<file path="config.mk">
export PLATFORM = asap7
export DESIGN_NAME = axi_lite_master_engine_flat
export DESIGN_NICKNAME = d
export VERILOG_FILES = /design/src/rtl/axi_lite_pkg.sv /design/src/rtl/axi_lite_master_engine_if.sv /design/src/rtl/axi_watchdog.sv /design/src/rtl/axi_lite_master_engine.sv /design/src/flat_wrapper.sv
export SDC_FILE = /design/constraint.sdc
export NUM_CORES = 1
export LEC_CHECK = 0
export BUFFER_PORTS_ARGS = -buffer_cell BUFx2_ASAP7_75t_R
export CAP_MARGIN = 10
export CORE_ASPECT_RATIO = 0.5
export CORE_MARGIN = 3
export CORE_UTILIZATION = 55
export CORNER = TC
export CTS_CLUSTER_SIZE = 10
export DETAILED_ROUTE_END_ITERATION = 10
export GPL_ROUTABILITY_DRIVEN = 0
export HOLD_SLACK_MARGIN = 3.0
export MAX_ROUTING_LAYER = M5
export PLACE_DENSITY = 0.89
export REMOVE_ABC_BUFFERS = 1
export SETUP_SLACK_MARGIN = 5.0
export SLEW_MARGIN = 20
export SYNTH_ARGS = -nofsm -noshare
export SYNTH_HDL_FRONTEND = slang
export SYNTH_SLANG_ARGS = --single-unit
</file>
<file path="constraint.sdc">
# times in ps, capacitances in fF
create_clock -name axi_aclk -period 493 [get_ports axi_aclk]
set_clock_uncertainty 15 [all_clocks]
set_input_delay 98.6 -clock axi_aclk [delete_from_list [all_inputs] [get_ports axi_aclk]]
set_output_delay 98.6 -clock axi_aclk [all_outputs]
set_load 0.5 [all_outputs]
</file>
<file path="src/rtl/axi_lite_pkg.sv">
// Shared types and constants for the AXI4-Lite master engine.
package axi_lite_pkg;

  typedef enum logic [1:0] {
    OKAY   = 2'b00,
    EXOKAY = 2'b01,
    SLVERR = 2'b10,
    DECERR = 2'b11
  } axi_resp_t;

  typedef enum logic [2:0] {
    IDLE,
    WR_ISSUE,
    WR_RESP,
    RD_ISSUE,
    RD_DATA,
    RSP
  } ame_state_t;

  localparam logic [2:0] AXI_PROT_DEFAULT = 3'b000;

endpackage

</file>
<file path="src/rtl/axi_lite_master_engine_if.sv">
// AXI4-Lite bus bundle with master and slave views.
interface axi_lite_master_engine_if #(
  parameter int unsigned ADDR_W = 16,
  parameter int unsigned DATA_W = 32
);
  logic [ADDR_W-1:0]   awaddr;
  logic [2:0]          awprot;
  logic                awvalid;
  logic                awready;
  logic [DATA_W-1:0]   wdata;
  logic [DATA_W/8-1:0] wstrb;
  logic                wvalid;
  logic                wready;
  logic [1:0]          bresp;
  logic                bvalid;
  logic                bready;
  logic [ADDR_W-1:0]   araddr;
  logic [2:0]          arprot;
  logic                arvalid;
  logic                arready;
  logic [DATA_W-1:0]   rdata;
  logic [1:0]          rresp;
  logic                rvalid;
  logic                rready;

  modport master (
    output awaddr, awprot, awvalid, input awready,
    output wdata, wstrb, wvalid, input wready,
    input bresp, bvalid, output bready,
    output araddr, arprot, arvalid, input arready,
    input rdata, rresp, rvalid, output rready
  );

  modport slave (
    input awaddr, awprot, awvalid, output awready,
    input wdata, wstrb, wvalid, output wready,
    output bresp, bvalid, input bready,
    input araddr, arprot, arvalid, output arready,
    output rdata, rresp, rvalid, input rready
  );

endinterface

</file>
<file path="src/rtl/axi_watchdog.sv">
// Saturating wait-cycle counter with a sticky flag raised when the count
// reaches TIMEOUT_CYCLES-1.
module axi_watchdog #(
  parameter int unsigned TIMEOUT_CYCLES = 1024
) (
  input  logic clk,
  input  logic srst,
  input  logic clear,
  input  logic enable,
  input  logic flag_clear,
  output logic flag
);
  // TIMEOUT_CYCLES-1 always fits in clog2(TIMEOUT_CYCLES) bits for values >= 2.
  localparam int unsigned CNT_W = $clog2(TIMEOUT_CYCLES);
  localparam logic [CNT_W-1:0] CNT_MAX = CNT_W'(TIMEOUT_CYCLES - 1);
  localparam logic [CNT_W-1:0] CNT_PRE = CNT_W'(TIMEOUT_CYCLES - 2);

  logic [CNT_W-1:0] count_reg;
  logic             flag_reg;

  always_ff @(posedge clk) begin
    if (srst) begin
      count_reg <= '0;
      flag_reg  <= 1'b0;
    end else begin
      if (clear)
        count_reg <= '0;
      else if (enable && count_reg != CNT_MAX)
        count_reg <= count_reg + CNT_W'(1);

      // Flag rises on the same edge the count lands on CNT_MAX.
      if (flag_clear)
        flag_reg <= 1'b0;
      else if (!clear && enable && count_reg == CNT_PRE)
        flag_reg <= 1'b1;
    end
  end

  assign flag = flag_reg;

endmodule

</file>
<file path="src/rtl/axi_lite_master_engine.sv">
// Command/response stream to single AXI4-Lite transactions, one outstanding,
// with a watchdog that flags a stalled slave channel.
module axi_lite_master_engine
  import axi_lite_pkg::*;
#(
  parameter int unsigned C_AXI_DATA_WIDTH = 32,
  parameter int unsigned C_AXI_ADDR_WIDTH = 16,
  parameter int unsigned TIMEOUT_CYCLES   = 1024
) (
  input  logic                          axi_aclk,
  input  logic                          axi_areset,
  input  logic                          cmd_valid,
  output logic                          cmd_ready,
  input  logic                          cmd_write,
  input  logic [C_AXI_ADDR_WIDTH-1:0]   cmd_addr,
  input  logic [C_AXI_DATA_WIDTH-1:0]   cmd_wdata,
  input  logic [C_AXI_DATA_WIDTH/8-1:0] cmd_wstrb,
  output logic                          rsp_valid,
  input  logic                          rsp_ready,
  output logic                          rsp_write,
  output logic [C_AXI_DATA_WIDTH-1:0]   rsp_rdata,
  output logic [1:0]                    rsp_resp,
  output logic                          stall_flag,
  axi_lite_master_engine_if.master      m_axi
);

  ame_state_t state_reg, state_next;
  logic aw_done_reg, aw_done_next;
  logic w_done_reg, w_done_next;

  logic                          write_reg;
  logic [C_AXI_ADDR_WIDTH-1:0]   addr_reg;
  logic [C_AXI_DATA_WIDTH-1:0]   wdata_reg;
  logic [C_AXI_DATA_WIDTH/8-1:0] wstrb_reg;

  logic cmd_ready_reg, awvalid_reg, wvalid_reg, bready_reg, arvalid_reg, rready_reg;
  logic rsp_valid_reg;
  logic [C_AXI_DATA_WIDTH-1:0] rsp_rdata_reg;
  axi_resp_t rsp_resp_reg;

  logic cmd_hs, aw_hs, w_hs, b_hs, ar_hs, r_hs, rsp_hs;

  assign cmd_hs = cmd_valid && cmd_ready_reg;
  assign aw_hs  = awvalid_reg && m_axi.awready;
  assign w_hs   = wvalid_reg && m_axi.wready;
  assign b_hs   = bready_reg && m_axi.bvalid;
  assign ar_hs  = arvalid_reg && m_axi.arready;
  assign r_hs   = rready_reg && m_axi.rvalid;
  assign rsp_hs = rsp_valid_reg && rsp_ready;

  always_comb begin
    state_next   = state_reg;
    aw_done_next = aw_done_reg;
    w_done_next  = w_done_reg;
    case (state_reg)
      IDLE: begin
        if (cmd_hs) begin
          state_next   = cmd_write ? WR_ISSUE : RD_ISSUE;
          aw_done_next = 1'b0;
          w_done_next  = 1'b0;
        end
      end
      WR_ISSUE: begin
        if (aw_hs) aw_done_next = 1'b1;
        if (w_hs)  w_done_next  = 1'b1;
        if (aw_done_next && w_done_next) state_next = WR_RESP;
      end
      WR_RESP:  if (b_hs)   state_next = RSP;
      RD_ISSUE: if (ar_hs)  state_next = RD_DATA;
      RD_DATA:  if (r_hs)   state_next = RSP;
      RSP:      if (rsp_hs) state_next = IDLE;
      default:  state_next = IDLE;
    endcase
  end

  // Handshake outputs are registered from the next state so no input reaches
  // an output combinationally.
  always_ff @(posedge axi_aclk) begin
    if (axi_areset) begin
      state_reg     <= IDLE;
      aw_done_reg   <= 1'b0;
      w_done_reg    <= 1'b0;
      write_reg     <= 1'b0;
      addr_reg      <= '0;
      wdata_reg     <= '0;
      wstrb_reg     <= '0;
      cmd_ready_reg <= 1'b0;
      awvalid_reg   <= 1'b0;
      wvalid_reg    <= 1'b0;
      bready_reg    <= 1'b0;
      arvalid_reg   <= 1'b0;
      rready_reg    <= 1'b0;
      rsp_valid_reg <= 1'b0;
      rsp_rdata_reg <= '0;
      rsp_resp_reg  <= OKAY;
    end else begin
      state_reg     <= state_next;
      aw_done_reg   <= aw_done_next;
      w_done_reg    <= w_done_next;
      cmd_ready_reg <= (state_next == IDLE);
      awvalid_reg   <= (state_next == WR_ISSUE) && !aw_done_next;
      wvalid_reg    <= (state_next == WR_ISSUE) && !w_done_next;
      bready_reg    <= (state_next == WR_RESP);
      arvalid_reg   <= (state_next == RD_ISSUE);
      rready_reg    <= (state_next == RD_DATA);
      rsp_valid_reg <= (state_next == RSP);
      if (cmd_hs) begin
        write_reg <= cmd_write;
        addr_reg  <= cmd_addr;
        wdata_reg <= cmd_wdata;
        wstrb_reg <= cmd_write ? cmd_wstrb : '0;
      end
      if (b_hs) begin
        rsp_rdata_reg <= '0;
        rsp_resp_reg  <= axi_resp_t'(m_axi.bresp);
      end
      if (r_hs) begin
        rsp_rdata_reg <= m_axi.rdata;
        rsp_resp_reg  <= axi_resp_t'(m_axi.rresp);
      end
    end
  end

  axi_watchdog #(
    .TIMEOUT_CYCLES(TIMEOUT_CYCLES)
  ) u_watchdog (
    .clk        (axi_aclk),
    .srst       (axi_areset),
    .clear      ((state_next != state_reg) || aw_hs || w_hs),
    .enable     ((state_reg == WR_ISSUE) || (state_reg == WR_RESP) ||
                 (state_reg == RD_ISSUE) || (state_reg == RD_DATA)),
    .flag_clear (cmd_hs),
    .flag       (stall_flag)
  );

  assign cmd_ready     = cmd_ready_reg;
  assign rsp_valid     = rsp_valid_reg;
  assign rsp_write     = write_reg;
  assign rsp_rdata     = rsp_rdata_reg;
  assign rsp_resp      = rsp_resp_reg;

  assign m_axi.awaddr  = addr_reg;
  assign m_axi.awprot  = AXI_PROT_DEFAULT;
  assign m_axi.awvalid = awvalid_reg;
  assign m_axi.wdata   = wdata_reg;
  assign m_axi.wstrb   = wstrb_reg;
  assign m_axi.wvalid  = wvalid_reg;
  assign m_axi.bready  = bready_reg;
  assign m_axi.araddr  = addr_reg;
  assign m_axi.arprot  = AXI_PROT_DEFAULT;
  assign m_axi.arvalid = arvalid_reg;
  assign m_axi.rready  = rready_reg;

endmodule

</file>
<file path="src/flat_wrapper.sv">
// flat-port wrapper written by rule: the top's interface ports become plain ports
module axi_lite_master_engine_flat import axi_lite_pkg::*;
#(
  parameter int unsigned C_AXI_DATA_WIDTH = 32,
  parameter int unsigned C_AXI_ADDR_WIDTH = 16,
  parameter int unsigned TIMEOUT_CYCLES   = 1024
)
  (axi_aclk, axi_areset, cmd_valid, cmd_ready, cmd_write, cmd_addr, cmd_wdata, cmd_wstrb, rsp_valid, rsp_ready, rsp_write, rsp_rdata, rsp_resp, stall_flag, m_axi_awaddr, m_axi_awprot, m_axi_awvalid, m_axi_awready, m_axi_wdata, m_axi_wstrb, m_axi_wvalid, m_axi_wready, m_axi_bresp, m_axi_bvalid, m_axi_bready, m_axi_araddr, m_axi_arprot, m_axi_arvalid, m_axi_arready, m_axi_rdata, m_axi_rresp, m_axi_rvalid, m_axi_rready);
  axi_lite_master_engine_if m_axi_i ();
  input  logic axi_aclk;
  input  logic axi_areset;
  input  logic cmd_valid;
  output logic cmd_ready;
  input  logic cmd_write;
  input  logic [C_AXI_ADDR_WIDTH-1:0] cmd_addr;
  input  logic [C_AXI_DATA_WIDTH-1:0] cmd_wdata;
  input  logic [C_AXI_DATA_WIDTH/8-1:0] cmd_wstrb;
  output logic rsp_valid;
  input  logic rsp_ready;
  output logic rsp_write;
  output logic [C_AXI_DATA_WIDTH-1:0] rsp_rdata;
  output logic [1:0] rsp_resp;
  output logic stall_flag;
  output wire logic [$bits(m_axi_i.awaddr)-1:0] m_axi_awaddr;
  output wire logic [$bits(m_axi_i.awprot)-1:0] m_axi_awprot;
  output wire logic [$bits(m_axi_i.awvalid)-1:0] m_axi_awvalid;
  input wire logic [$bits(m_axi_i.awready)-1:0] m_axi_awready;
  output wire logic [$bits(m_axi_i.wdata)-1:0] m_axi_wdata;
  output wire logic [$bits(m_axi_i.wstrb)-1:0] m_axi_wstrb;
  output wire logic [$bits(m_axi_i.wvalid)-1:0] m_axi_wvalid;
  input wire logic [$bits(m_axi_i.wready)-1:0] m_axi_wready;
  input wire logic [$bits(m_axi_i.bresp)-1:0] m_axi_bresp;
  input wire logic [$bits(m_axi_i.bvalid)-1:0] m_axi_bvalid;
  output wire logic [$bits(m_axi_i.bready)-1:0] m_axi_bready;
  output wire logic [$bits(m_axi_i.araddr)-1:0] m_axi_araddr;
  output wire logic [$bits(m_axi_i.arprot)-1:0] m_axi_arprot;
  output wire logic [$bits(m_axi_i.arvalid)-1:0] m_axi_arvalid;
  input wire logic [$bits(m_axi_i.arready)-1:0] m_axi_arready;
  input wire logic [$bits(m_axi_i.rdata)-1:0] m_axi_rdata;
  input wire logic [$bits(m_axi_i.rresp)-1:0] m_axi_rresp;
  input wire logic [$bits(m_axi_i.rvalid)-1:0] m_axi_rvalid;
  output wire logic [$bits(m_axi_i.rready)-1:0] m_axi_rready;
  assign m_axi_awaddr = m_axi_i.awaddr;
  assign m_axi_awprot = m_axi_i.awprot;
  assign m_axi_awvalid = m_axi_i.awvalid;
  assign m_axi_i.awready = m_axi_awready;
  assign m_axi_wdata = m_axi_i.wdata;
  assign m_axi_wstrb = m_axi_i.wstrb;
  assign m_axi_wvalid = m_axi_i.wvalid;
  assign m_axi_i.wready = m_axi_wready;
  assign m_axi_i.bresp = m_axi_bresp;
  assign m_axi_i.bvalid = m_axi_bvalid;
  assign m_axi_bready = m_axi_i.bready;
  assign m_axi_araddr = m_axi_i.araddr;
  assign m_axi_arprot = m_axi_i.arprot;
  assign m_axi_arvalid = m_axi_i.arvalid;
  assign m_axi_i.arready = m_axi_arready;
  assign m_axi_i.rdata = m_axi_rdata;
  assign m_axi_i.rresp = m_axi_rresp;
  assign m_axi_i.rvalid = m_axi_rvalid;
  assign m_axi_rready = m_axi_i.rready;
  axi_lite_master_engine #(.C_AXI_DATA_WIDTH(C_AXI_DATA_WIDTH), .C_AXI_ADDR_WIDTH(C_AXI_ADDR_WIDTH), .TIMEOUT_CYCLES(TIMEOUT_CYCLES)) u_core (.axi_aclk(axi_aclk), .axi_areset(axi_areset), .cmd_valid(cmd_valid), .cmd_ready(cmd_ready), .cmd_write(cmd_write), .cmd_addr(cmd_addr), .cmd_wdata(cmd_wdata), .cmd_wstrb(cmd_wstrb), .rsp_valid(rsp_valid), .rsp_ready(rsp_ready), .rsp_write(rsp_write), .rsp_rdata(rsp_rdata), .rsp_resp(rsp_resp), .stall_flag(stall_flag), .m_axi(m_axi_i));
endmodule
</file>
# == Yosys cells after proc, flatten, opt, wreduce, memory -nomap -nowiden ==
# Index checks and enable logic that the tools add are counted.
# totals
regBits,110
input_bits,98
out_inout_bits,117
word_cells,79
# op_classes
addsub,1
eq_ne,13
muxes,21
reduce_logical,26
# ops
cell,count
$mux W32,2
$mux W3,6
$pmux W3 S6,1
$logic_and A1 B1 Y1,13
$eq A3 B2 Y1 const B,4
$eq A3 B3 Y1 const B,4
$add A10 B1 Y10 const B,1
$eq A10 B10 Y1 const B,1
$ne A10 B10 Y1 const B,1
$eq A3 B1 Y1 const B,2
$logic_not A3 Y1,2
$mux W1,6
$mux W2,3
$logic_or A1 B1 Y1,5
$mux W4,1
$pmux W1 S2,2
$reduce_or A2 Y1,2
$logic_not A1 Y1,3
$ne A3 B3 Y1,1
$reduce_bool A2 Y1,1

# == Depth between registers and ports, before layout ==
# Gate-level depths: netlist of run 1.
# depth
word_depth,12
ltp_mapped,7
depth_no_buf,5

# == Modules after synthesis ==
# From an unflattened synthesis of run 1, not the netlist that was laid out.
# hier_totals
hier_cells,592
area_unflattened_um2,73.687
# modules_own_cells
module,n_inst,cells_each,area_each_um2,seq_area_each_um2
axi_lite_master_engine,1,536,65.668,28.868
axi_watchdog,1,56,8.019,3.208

# == Worst setup path before layout of run 1 ==
# Ideal clock, no wire load.
# synth_timing
kind,register to register
from,register u_core.state_reg[2]
to,register u_core.u_watchdog.count_reg[3]
setup_ps,20.6
arrival_ps,263.0
t_required_ps,457.4
slack_ps,194.4
path_stages_with_launch,6
n_path_buf,0
synth_period_minus_slack_ps,298.6
cell_sequence,DFFHQNx1 -> INVx2 -> XNOR2x1 -> OR5x1 -> XOR2x2 -> AND4x1
# synth_between
elab_chain_cells,6
word_cells_on_any_way,21
cone_classes,eq/ne: 6; mux: 7; reduce/logical: 8
# synth_rtl
item,line,text
start: declaration,axi_lite_master_engine.sv:27,"ame_state_t state_reg, state_next;"
start signal: assignment,axi_lite_master_engine.sv:97,state_reg <= state_next;
"$eq A3 B3 Y1, or another cell as far along",axi_lite_master_engine.sv:55,case (state_reg)
$pmux W3 S6,axi_lite_master_engine.sv:55,
$ne A3 B3 Y1,axi_lite_master_engine.sv:129,".clear ((state_next != state_reg) || aw_hs || w_hs),"
$logic_or A1 B1 Y1 (2 in a row),axi_lite_master_engine.sv:129,
$reduce_or A2 Y1 (no line),-,
end signal: assignment,axi_watchdog.sv:29,count_reg <= count_reg + CNT_W'(1);
end: declaration,axi_watchdog.sv:18,logic [CNT_W-1:0] count_reg;
# Several ways; a longest one is shown, not always the timed one.
# A chain may end at the register's enable or synchronous reset.

# == Final worst setup path of run 1 ==
# layout_timing
from,register u_core.cmd_ready_reg (netlist: u_core.cmd_ready)
to,register u_core.wstrb_reg[1] (netlist: u_core.m_axi.wstrb[1])
# layout_between
elab_chain_cells,1
# layout_rtl
item,line,text
start: declaration,axi_lite_master_engine.sv:36,"logic cmd_ready_reg, awvalid_reg, wvalid_reg, bready_reg, arvalid_reg, rready_reg;"
start signal: assignment,axi_lite_master_engine.sv:100,cmd_ready_reg <= (state_next == IDLE);
$logic_and A1 B1 Y1,axi_lite_master_engine.sv:43,assign cmd_hs = cmd_valid && cmd_ready_reg;
end signal: assignment,axi_lite_master_engine.sv:111,wstrb_reg <= cmd_write ? cmd_wstrb : '0;
end: declaration,axi_lite_master_engine.sv:34,logic [C_AXI_DATA_WIDTH/8-1:0] wstrb_reg;
# No other way between the ends.

==> qor.txt, run 1 <==
Outcome = completed
Syn-to-layout area delta = 21.0%
Predominant post-synthesis flop cell = DFFHQNx1
DRT Wirelength = 2.01 mm
Slew HR = 40.7%
Critical path class = register to register
Vias = 5565
First-pass GRT wire length = 2.93 mm
DP HPWL = 1.59 mm
Fraction of the mapped netlist area in simple logic gates = 23.9%
Row count = 29
Root Driver = BUFx4
CP Max Fanout = 54
Final instance area = 87.2 um^2
Chip height = 14.1 um
Compound-Gate Fraction of Synth Area = 18.1%
Die Footprint = 313 um^2
Via density = 6.84
Aggregate global-route resource usage = 9.71%
Min-Delay Path Class = input pin to register
Critical Path RT = 533 ps
M4 Track Usage GR = 6.00%
Area contributors post-synth = DFFHQNx1 (45%), OA211x2 (8.6%), OR3x1 (7.0%), INVx1 (6.4%), BUFx2 (5.5%)
CTS Buf Count = 9
Dpl ws = 150 ps
Die W = 22.2 um
Commonest non-fill, non-tap cell in the layout = BUFx2
Nets = 849
M3 usage = 12.4%
Peak supply drop = 0.00243 V
Max stage delay on crit path = 109 ps
M3 routed WL = 766 um
Initial core utilization = 57.0%
DRT M2 WL = 732 um
Synthesized-area fraction occupied by adder cells = 0%
Most frequent cells in the layout = BUFx2 (209), DFFHQNx1 (110), INVx1 (105)
WL M4 = 357 um
Minimum clock period = 352 ps
Mapped Area = 72.0 um^2
Filler cells = 648
Unrepaired setup endpoints after global routing = no
Cts repair resizes = 0
Worst-Margin Slew = 190 ps
Overall power = 0.000541 W
Post-synthesis instance total = 580
Layer with the highest usage = M2
Most frequent CP cell = AND2x2
PwrDens = 6210 nW/um^2
Post-CTS Hold Buffers = 0
WP data arrival = 393 ps
Antenna viol nets, final = 0
CP Capture Type = register
Largest net degree at the start of global routing = 69
Vias in the first global route = 5244
Final setup violation count = 0
Total leakage power = 83.9 nW
Ratio of cells with drive above 1 in the final layout = 46.0%
Clock Sinks = 110
Flop and latch count out of synthesis = 110
Largest family of logic cells by synthesized area = simple AND/OR/NAND/NOR gates
H-tree Lvls = 3
Async SR Flop Fraction = 0%
Placed cell area = 85.1 um^2
Post-CTS Setup Bufs = 0
Wire per inst = 2.47 um
# diodes = 0
Period utilisation layout = 71.5%
Yosys top cell area share = 44.5%
Max Slew Vio Count = 0
Total of max-cap violations = 0
Initial DRC count = 174
Critical path startpoint category = register
Detailed-route DRC error count = 0
Clock Path Buffers = 2
Seq/Total Area, Yosys = 44.5%
Slowest library cell on the worst path = DFFHQNx1
GR Util M2 = 15.3%
Fmax = 2840 MHz
Yosys cell types = 34
Warnings from Yosys = 1
CTS tree = built
# IOs = 215
Final Worst Setup Slack = 141 ps
Final Hold Viols = 0
Worst-skew pair later-pin latency = 68 ps
Initial DRT Pass Iterations = 4
Clock slew at reported path FFs = 32 ps
Setup Total Neg Slack = 0 ps
Syn Area/Cell = 0.124 um^2
Worst path cell trace = INVx2 > AND2x2 > AND3x1 > AO21x1 > AND2x2
XOR/XNOR share of the synthesized area = 0.688%
Area leader, netlist = DFFHQNx1
Final core occ = 68.9%
Core Region = 126 um^2
Grt total ovfl = 0
PortBufs = 208
==> synthesized netlist by cell type, types with 4 or more instances <==
cell type  instances
AND3x1            11
AO21x1             6
OR2x2              5
OA211x2           53
NOR2x1            37
INVx1            105
OR4x1              4
BUFx2             54
OR3x1             58
AND5x1            11
OA21x2            35
DFFHQNx1         110
AND2x2            14
OAI21x1            8
NAND2x1           37
==> critical path: cells and delay by family, from the launching register on <==
| family | cells | cell delay, ps |
|---|---|---|
| compound gates | 1 | 17 |
| buf+inv | 1 | 31 |
| flops | 1 | 109 |
| simple gates | 3 | 149 |
==> final timing paths <==
check	start	to	slack, ps	cells after the start
setup / recovery	u_core.cmd_ready	u_core.m_axi.wstrb[1]	141	5
hold / removal	m_axi_rresp[0]	u_core.rsp_resp[0]	44	2
setup reg to reg	u_core.cmd_ready	u_core.m_axi.wstrb[1]	141	5
hold reg to reg	u_core.u_watchdog.count_reg[9]	u_core.u_watchdog.count_reg[9]	51	2
==> cells by family (layout without fill, tap and decap cells) <==
group	count (synthesis)	count (layout)
buffers and inverters	165	336
and+or+nand+nor	188	188
xor gates and xnor gates	3	3
DFF	110	110
AOI/OAI and AO/OA	113	113
other	1	6
==> final cells by class <==
type / count / area (um^2) / area share [%]
sequential: 110 / 32.1 / 36.8
multi-input combinational: 304 / 30.7 / 35.3
timing repair buffer: 213 / 15.7 / 18.0
inverter: 107 / 4.71 / 5.40
tap: 58 / 1.69 / 1.94
clock buffer: 11 / 1.11 / 1.27
clock inverter: 5 / 0.904 / 1.04
tie: 6 / 0.262 / 0.301
==> where the power goes <==
part	switching, W	internal (W)	leakage (nW)
combinational	0.0000544	0.0000548	57.7
sequential	0.00000914	0.000288	24.4
clock	0.0000903	0.0000451	1.87
total	0.000154	0.000388	83.9
==> stage by stage <==
stage	hold slack (ps)	instances
floorplan	48.9	527
global placement	51.1	798
detailed placement	51.8	798
CTS	41.3	814
global route	39.3	814
finish	44.5	814
==> per-layer routing <==
layer | vias up | part of all wire, %
M5 | 0 | 7.8
M6 | 0 | 0
M3 | 405 | 38
M7 | - | 0
M4 | 114 | 18
M2 | 2826 | 36
M1 | 2220 | -
Note: power is estimated with default switching activity, not from simulation.
==> run 2, diff against run 1 <==
- CORE_UTILIZATION: 55 -> 46
- PLACE_DENSITY: 0.89 -> 0.8
- clock period: 493 -> 290 ps (I/O delays scaled with it)
==> run 2 against run 1 <==
  * Via count rose by 2.9%
  * First-iteration DRC count decreased by 24%
  * Sequential power rose by 68%
  * Non-clock buffer count is 27 higher
  * Largest cell class unchanged
==> qor.txt, run 2 (synthesis results as in run 1) <==
H-tree Lvls = 3 (unchanged)
Worst-skew pair later-pin latency = 69 ps (about the same)
Core Region = 148 um^2 (+17%)
Root Driver = BUFx4
Critical path startpoint category = register
Final setup violation count = 0 (unchanged)
Net Switching = 0.000280 W (+82%)
Critical Path RT = 329 ps (-204 ps)
CTS tree = built
Largest net degree at the start of global routing = 55 (-20%)
Clock power frac = 28.2% (+3.2 points)
Initial core utilization = 48.7% (-8.2 points)
DP HPWL = 1.67 mm (+5.4%)
PwrDens = 10800 nW/um^2 (+73%)
Final core occ = 61.4% (-7.5 points)
Final Worst Setup Slack = 3.26 ps (-137 ps)
Slew HR = 54.2% (+14 points)
Nets = 877 (+3.3%)
Die Footprint = 352 um^2 (+13%)
Outcome = completed
Initial DRT Pass Iterations = 4 (unchanged)
Minimum clock period = 287 ps (-65.5 ps)
Fmax = 3490 MHz (+23%)
Max stage delay on crit path = 77 ps (-32 ps)
Chip height = 14.8 um (+5.4%)
Antenna viol nets, final = 0 (unchanged)
Sw Ratio = 28.7% (+0.26 points)
WP data arrival = 326 ps (-67 ps)
Worst-Margin Slew = 147 ps (-43.3 ps)
Slowest library cell on the worst path = DFFHQNx1
Final Hold Viols = 0 (unchanged)
CP Capture Type = register
Total of max-cap violations = 0 (unchanged)
Detailed-route DRC error count = 0 (unchanged)
# IOs = 215 (unchanged)
Aggregate global-route resource usage = 8.95% (-0.76 points)
Crit path from = u_core.state_reg[0]
Clock slew at reported path FFs = 34 ps (+3 ps)
PortBufs = 208 (unchanged)
Die W = 23.7 um (+6.8%)
Seq pwr share = 51.2% (-3.6 points)
Syn-to-layout area delta = 26.0%
Most frequent cells in the layout = BUFx2 (215), DFFHQNx1 (110), INVx1 (103)
Clock Path Buffers = 2 (unchanged)
Grt total ovfl = 0 (unchanged)
Min-Delay Path Class = input pin to register
First-pass GRT wire length = 3.07 mm (+4.5%)
Worst path cell trace = NAND2x2 > XNOR2x1 > OR5x1 > XOR2x2 > AND4x1
Dpl ws = 0.181 ps (-150 ps)
Wire per inst = 2.51 um (+1.4%)
Period utilisation layout = 98.9% (+27 points)
Vias = 5729 (+2.9%)
Via density = 6.77 (-0.95%)
Filler cells = 795 (+23%)
P_int = 0.000697 W (+80%)
Gate power share = 20.7% (+0.5 points)
Vias in the first global route = 5252 (+0.15%)
Worst Min Path Start = m_axi_rdata[18]
Total leakage power = 89.9 nW (+7.1%)
Overall power = 0.000977 W (+80%)
Clock Sinks = 110 (unchanged)
Ratio of cells with drive above 1 in the final layout = 48.2% (+2.2 points)
Commonest non-fill, non-tap cell in the layout = BUFx2
CP Max Fanout = 5 (-91%)
DRT Wirelength = 2.12 mm (+5.4%)
Peak supply drop = 0.00308 V (+27%)
Row count = 31 (+6.9%)
CTS Buf Count = 9 (unchanged)
Worst R2R Start = u_core.state_reg[0]
Max Slew Vio Count = 0 (unchanged)
# diodes = 0 (unchanged)
Unrepaired setup endpoints after global routing = yes
Initial DRC count = 132 (-24%)
Critical path class = register to register
run 2: repair_timing:
item / 4_1_cts / 5_1_grt
endpoints found under the setup margin: 11 / 11
pin swaps: 5 / 7
hold endpoints to repair: 6 / 4
gates resized for setup: 1 / 2
setup buffers: 3 / 1
hold buffers: 3 / 4
cloned: 1 / 0
run 2: cell type report:
cell class	instances	area, um^2	area share [%]
Sequential cell	110	32.1	35.3
Clock buffer	10	1.36	1.49
Clock inverter	6	1.46	1.61
Multi-Input combinational cell	305	30.9	34.0
Tie cell	6	0.262	0.289
Inverter	107	4.74	5.22
Timing Repair Buffer	240	18.2	20.1
Tap cell	62	1.81	1.99
run 2: worst max-delay path: cells and delay by family, from the launching register on:
kind                      cells  cell delay [ps]
and+or+nand+nor               3              113
xor gates and xnor gates      2               68
DFF                           1               77
run 2: power by group through the flow:
stage	logic (W)	clock network, W	registers [W]
after global placement	0.000193	0	0.000520
final	0.000202	0.000275	0.000500
after CTS	0.000202	0.000278	0.000500
after detailed placement	0.000195	0	0.000520
after floorplan	0.0000977	0	0.000528
after global routing	0.000214	0.000291	0.000501
run 2: path summary, 6_finish.rpt:
check | end | slack [ps] | depth (start not counted)
min reg2reg | u_core.u_watchdog.count_reg[9] | 52 | 2
max | u_core.u_watchdog.count_reg[3] | 3 | 5
max reg2reg | u_core.u_watchdog.count_reg[3] | 3 | 5
min | u_core.rsp_rdata[18] | 8 | 4
run 2: per-stage QoR:
stage,hold slack [ps],instance area [um^2],cells,TNS [ps]
2_1_floorplan,39.7,67.8,527,-5125
3_3_place_gp,52.4,86.9,818,0
3_5_place_dp,52.6,86.9,818,0
4_1_cts,4.79,90.3,841,0
5_1_grt,3.51,90.8,846,-1.46
6_report,7.87,90.8,846,0
run 2: metal layers:
layer	global-route usage, %	vias to the layer above	wire length (um)
M1	-	2278	-
M2	13.8	2915	742
M3	11.7	413	863
M4	5.10	123	333
M5	3.65	0	185
M6	-	0	0
M7	-	-	0
==> run 3, diff against run 2 <==
- ABC_AREA: default -> 1
- PLACE_DENSITY: 0.8 -> 0.79
==> run 3 against run 2 <==
  * Total power rose by 4.0%
  * Sequential cell count did not move
  * Largest cell class unchanged
  * Wire length fell by 3.2%
  * Fmax fell by 0.64%
  * Worst setup slack got worse by 1.9 ps
  * Largest power group unchanged
  * First-iteration DRC count rose by 43%
==> qor.txt, run 3 <==
Outcome = completed
Syn-to-layout area delta = 27.7%
Most frequent cells in the layout = BUFx2 (237), INVx1 (112), DFFHQNx1 (110)
Worst path cell trace = BUFx3 > NOR3x1 > NAND2x1 > BUFx3 > NAND3x1 > OAI21x1 > AOI21x1 > BUFx6f > NAND2x2 > NOR2x1
Ratio of cells with drive above 1 in the final layout = 56.1% (+7.9 points)
Unrepaired setup endpoints after global routing = yes
Period utilisation layout = 99.5% (+0.64 points)
Core Region = 153 um^2 (+3.9%)
Vias = 5710 (-0.33%)
Yosys cell types = 30 (-12%)
Die Footprint = 356 um^2 (+1.0%)
Total of max-cap violations = 0 (unchanged)
Worst path bufs/invs = 3 (+3)
# diodes = 0 (unchanged)
Via density = 6.51 (-3.9%)
Total leakage power = 93.4 nW (+3.9%)
Area contributors post-synth = DFFHQNx1 (44%), OA21x2 (14%), INVx1 (6.8%), AO32x1 (6.1%), BUFx2 (5.2%)
Slowest library cell on the worst path = DFFHQNx1
Synthesized-area fraction occupied by adder cells = 0% (unchanged)
Die W = 23.8 um (+0.57%)
Initial core utilization = 47.7% (-1.1 points)
Warnings from Yosys = 1 (unchanged)
Antenna viol nets, final = 0 (unchanged)
PwrDens = 10900 nW/um^2 (+1.1%)
Critical Path RT = 330 ps (about the same)
Initial DRC count = 189 (+43%)
Placed Cells = 827 (+1.1%)
Fraction of the mapped netlist area in simple logic gates = 17.0% (-6.9 points)
Grt total ovfl = 0 (unchanged)
Critical path class = register to register
Worst-Margin Slew = 102 ps (-44.5 ps)
CP Capture Type = register
Seq/Total Area, Yosys = 43.9% (-0.67 points)
Worst-skew pair later-pin latency = 68 ps (about the same)
CTS Buf Count = 9 (unchanged)
Aggregate global-route resource usage = 8.56% (-0.39 points)
Final setup violation count = 0 (unchanged)
Post-synthesis instance total = 582 (+0.34%)
Fmax = 3470 MHz (-0.64%)
Min-Delay Path Class = input pin to register
Clock slew at reported path FFs = 34 ps (about the same)
Commonest non-fill, non-tap cell in the layout = BUFx2
Clock Sinks = 110 (unchanged)
Row count = 32 (+3.2%)
Mapped Area = 73.1 um^2 (+1.5%)
Largest family of logic cells by synthesized area = compound AO/OA/AOI/OAI gates
Critical path startpoint category = register
Clock Path Buffers = 2 (unchanged)
Initial DRT Pass Iterations = 4 (unchanged)
WP data arrival = 328 ps (+2 ps)
Commonest cells in the netlist = INVx1 (114), DFFHQNx1 (110), OA21x2 (103)
DRT Wirelength = 2.06 mm (-3.2%)
DP HPWL = 1.63 mm (-2.8%)
Wire per inst = 2.34 um (-6.6%)
Syn Area/Cell = 0.126 um^2 (+1.2%)
CP top delay family = buffers and inverters
Chip height = 14.9 um (+0.46%)
Peak supply drop = 0.00333 V (+8.0%)
XOR/XNOR share of the synthesized area = 1.99% (+1.3 points)
PortBufs = 208 (unchanged)
Nets = 906 (+3.3%)
Max Slew Vio Count = 0 (unchanged)
First-pass GRT wire length = 2.95 mm (-3.8%)
Flop and latch count out of synthesis = 110 (unchanged)
Yosys top cell area share = 43.9% (-0.67 points)
Final std cells w/o fill = 877 (+3.7%)
Minimum clock period = 289 ps (+1.85 ps)
Largest net degree at the start of global routing = 54 (-1.8%)
Compound-Gate Fraction of Synth Area = 23.4% (+5.3 points)
# IOs = 215 (unchanged)
Predominant post-synthesis flop cell = DFFHQNx1
Slew HR = 68.1% (+14 points)
Final Hold Viols = 0 (unchanged)
Async SR Flop Fraction = 0% (unchanged)
CTS tree = built
Detailed-route DRC error count = 0 (unchanged)
Most frequent CP cell = BUFx3
Area leader, netlist = DFFHQNx1
Max stage delay on crit path = 72 ps (-5 ps)
Root Driver = BUFx4
Count leader, synth = INVx1
Setup Total Neg Slack = 0 ps (unchanged)
H-tree Lvls = 3 (unchanged)
CP Max Fanout = 9 (+4)
Vias in the first global route = 5161 (-1.7%)
-- run 3: worst register-to-register path: stages (launching register included) --
cell      delay [ps]
DFFHQNx1          72
BUFx3             33
NOR3x1            16
NAND2x1           18
BUFx3             24
NAND3x1           17
OAI21x1           13
AOI21x1           15
BUFx6f            24
NAND2x2           18
NOR2x1            12
-- run 3: where the power goes --
group / switching (W) / total (W) / internal (W) / leakage [nW]
clock network: 0.000168 / 0.000245 / 0.0000767 / 2.15
logic: 0.000131 / 0.000264 / 0.000133 / 66.9
registers: 0.0000109 / 0.000507 / 0.000496 / 24.3
total: 0.000310 / 0.00102 / 0.000706 / 93.4
-- run 3: layout make-up --
| cell class | instances | area, um^2 |
|---|---|---|
| fill | 754 | 60.1 |
| sequential | 110 | 32.1 |
| multi-input combinational | 293 | 31.2 |
| timing repair buffer | 266 | 20.5 |
| inverter | 122 | 5.54 |
| tap | 64 | 1.87 |
| clock buffer | 10 | 0.991 |
| clock inverter | 6 | 0.962 |
| tie | 6 | 0.262 |
-- run 3: timing repair --
action	4_1_cts	5_1_grt
setup buffers	3	3
resized for setup	5	4
endpoints found under the hold margin	11	20
hold buffers	8	20
endpoints found under the setup margin	12	19
pin swaps	1	2
-- run 3: path summary, 6_finish.rpt --
path | cells after the start | to | startpoint | slack, ps
worst max-delay path | 10 | u_core.u_watchdog.count_reg[9] | u_core.state_reg[0] | 1
worst min-delay path | 3 | u_core.m_axi.wstrb[3] | cmd_wstrb[3] | 6
worst max register to register | 10 | u_core.u_watchdog.count_reg[9] | u_core.state_reg[0] | 1
worst min register to register | 1 | u_core.u_watchdog.flag | u_core.u_watchdog.flag | 39
-- run 3: per-layer routing --
layer | vias up | routed length (um) | GRT usage (%) | part of all wire [%]
M1 | 2288 | - | - | -
M2 | 2888 | 685 | 12.6 | 33
M3 | 404 | 896 | 12.4 | 44
M7 | - | 0 | - | 0
M6 | 0 | 0 | - | 0
M4 | 130 | 304 | 4.26 | 15
M5 | 0 | 168 | 3.16 | 8.2
-- run 3: cell families (layout without fill, tap and decap cells) --
kind of cell              count (synthesis)  after routing
AOI/OAI and AO/OA                       161            161
and+or+nand+nor                         123            123
DFF                                     110            110
other                                     1              6
xor gates and xnor gates                  9              9
buffers and inverters                   178            404
-- run 3: stage by stage --
step	utilization, %	setup WS [ps]	power [W]	hold WS (ps)	area (um^2)
final	60.9	1.41	0.00102	6.17	93.4
after global routing	60.9	-8.02	0.00105	3.09	93.4
after CTS	59.7	3.87	0.00102	3.00	91.6
after detailed placement	57.7	-3.08	0.000782	40.4	88.5
after global placement	57.7	1.29	0.000780	38.0	88.5
after floorplan	-	-150	0.000677	36.4	68.9
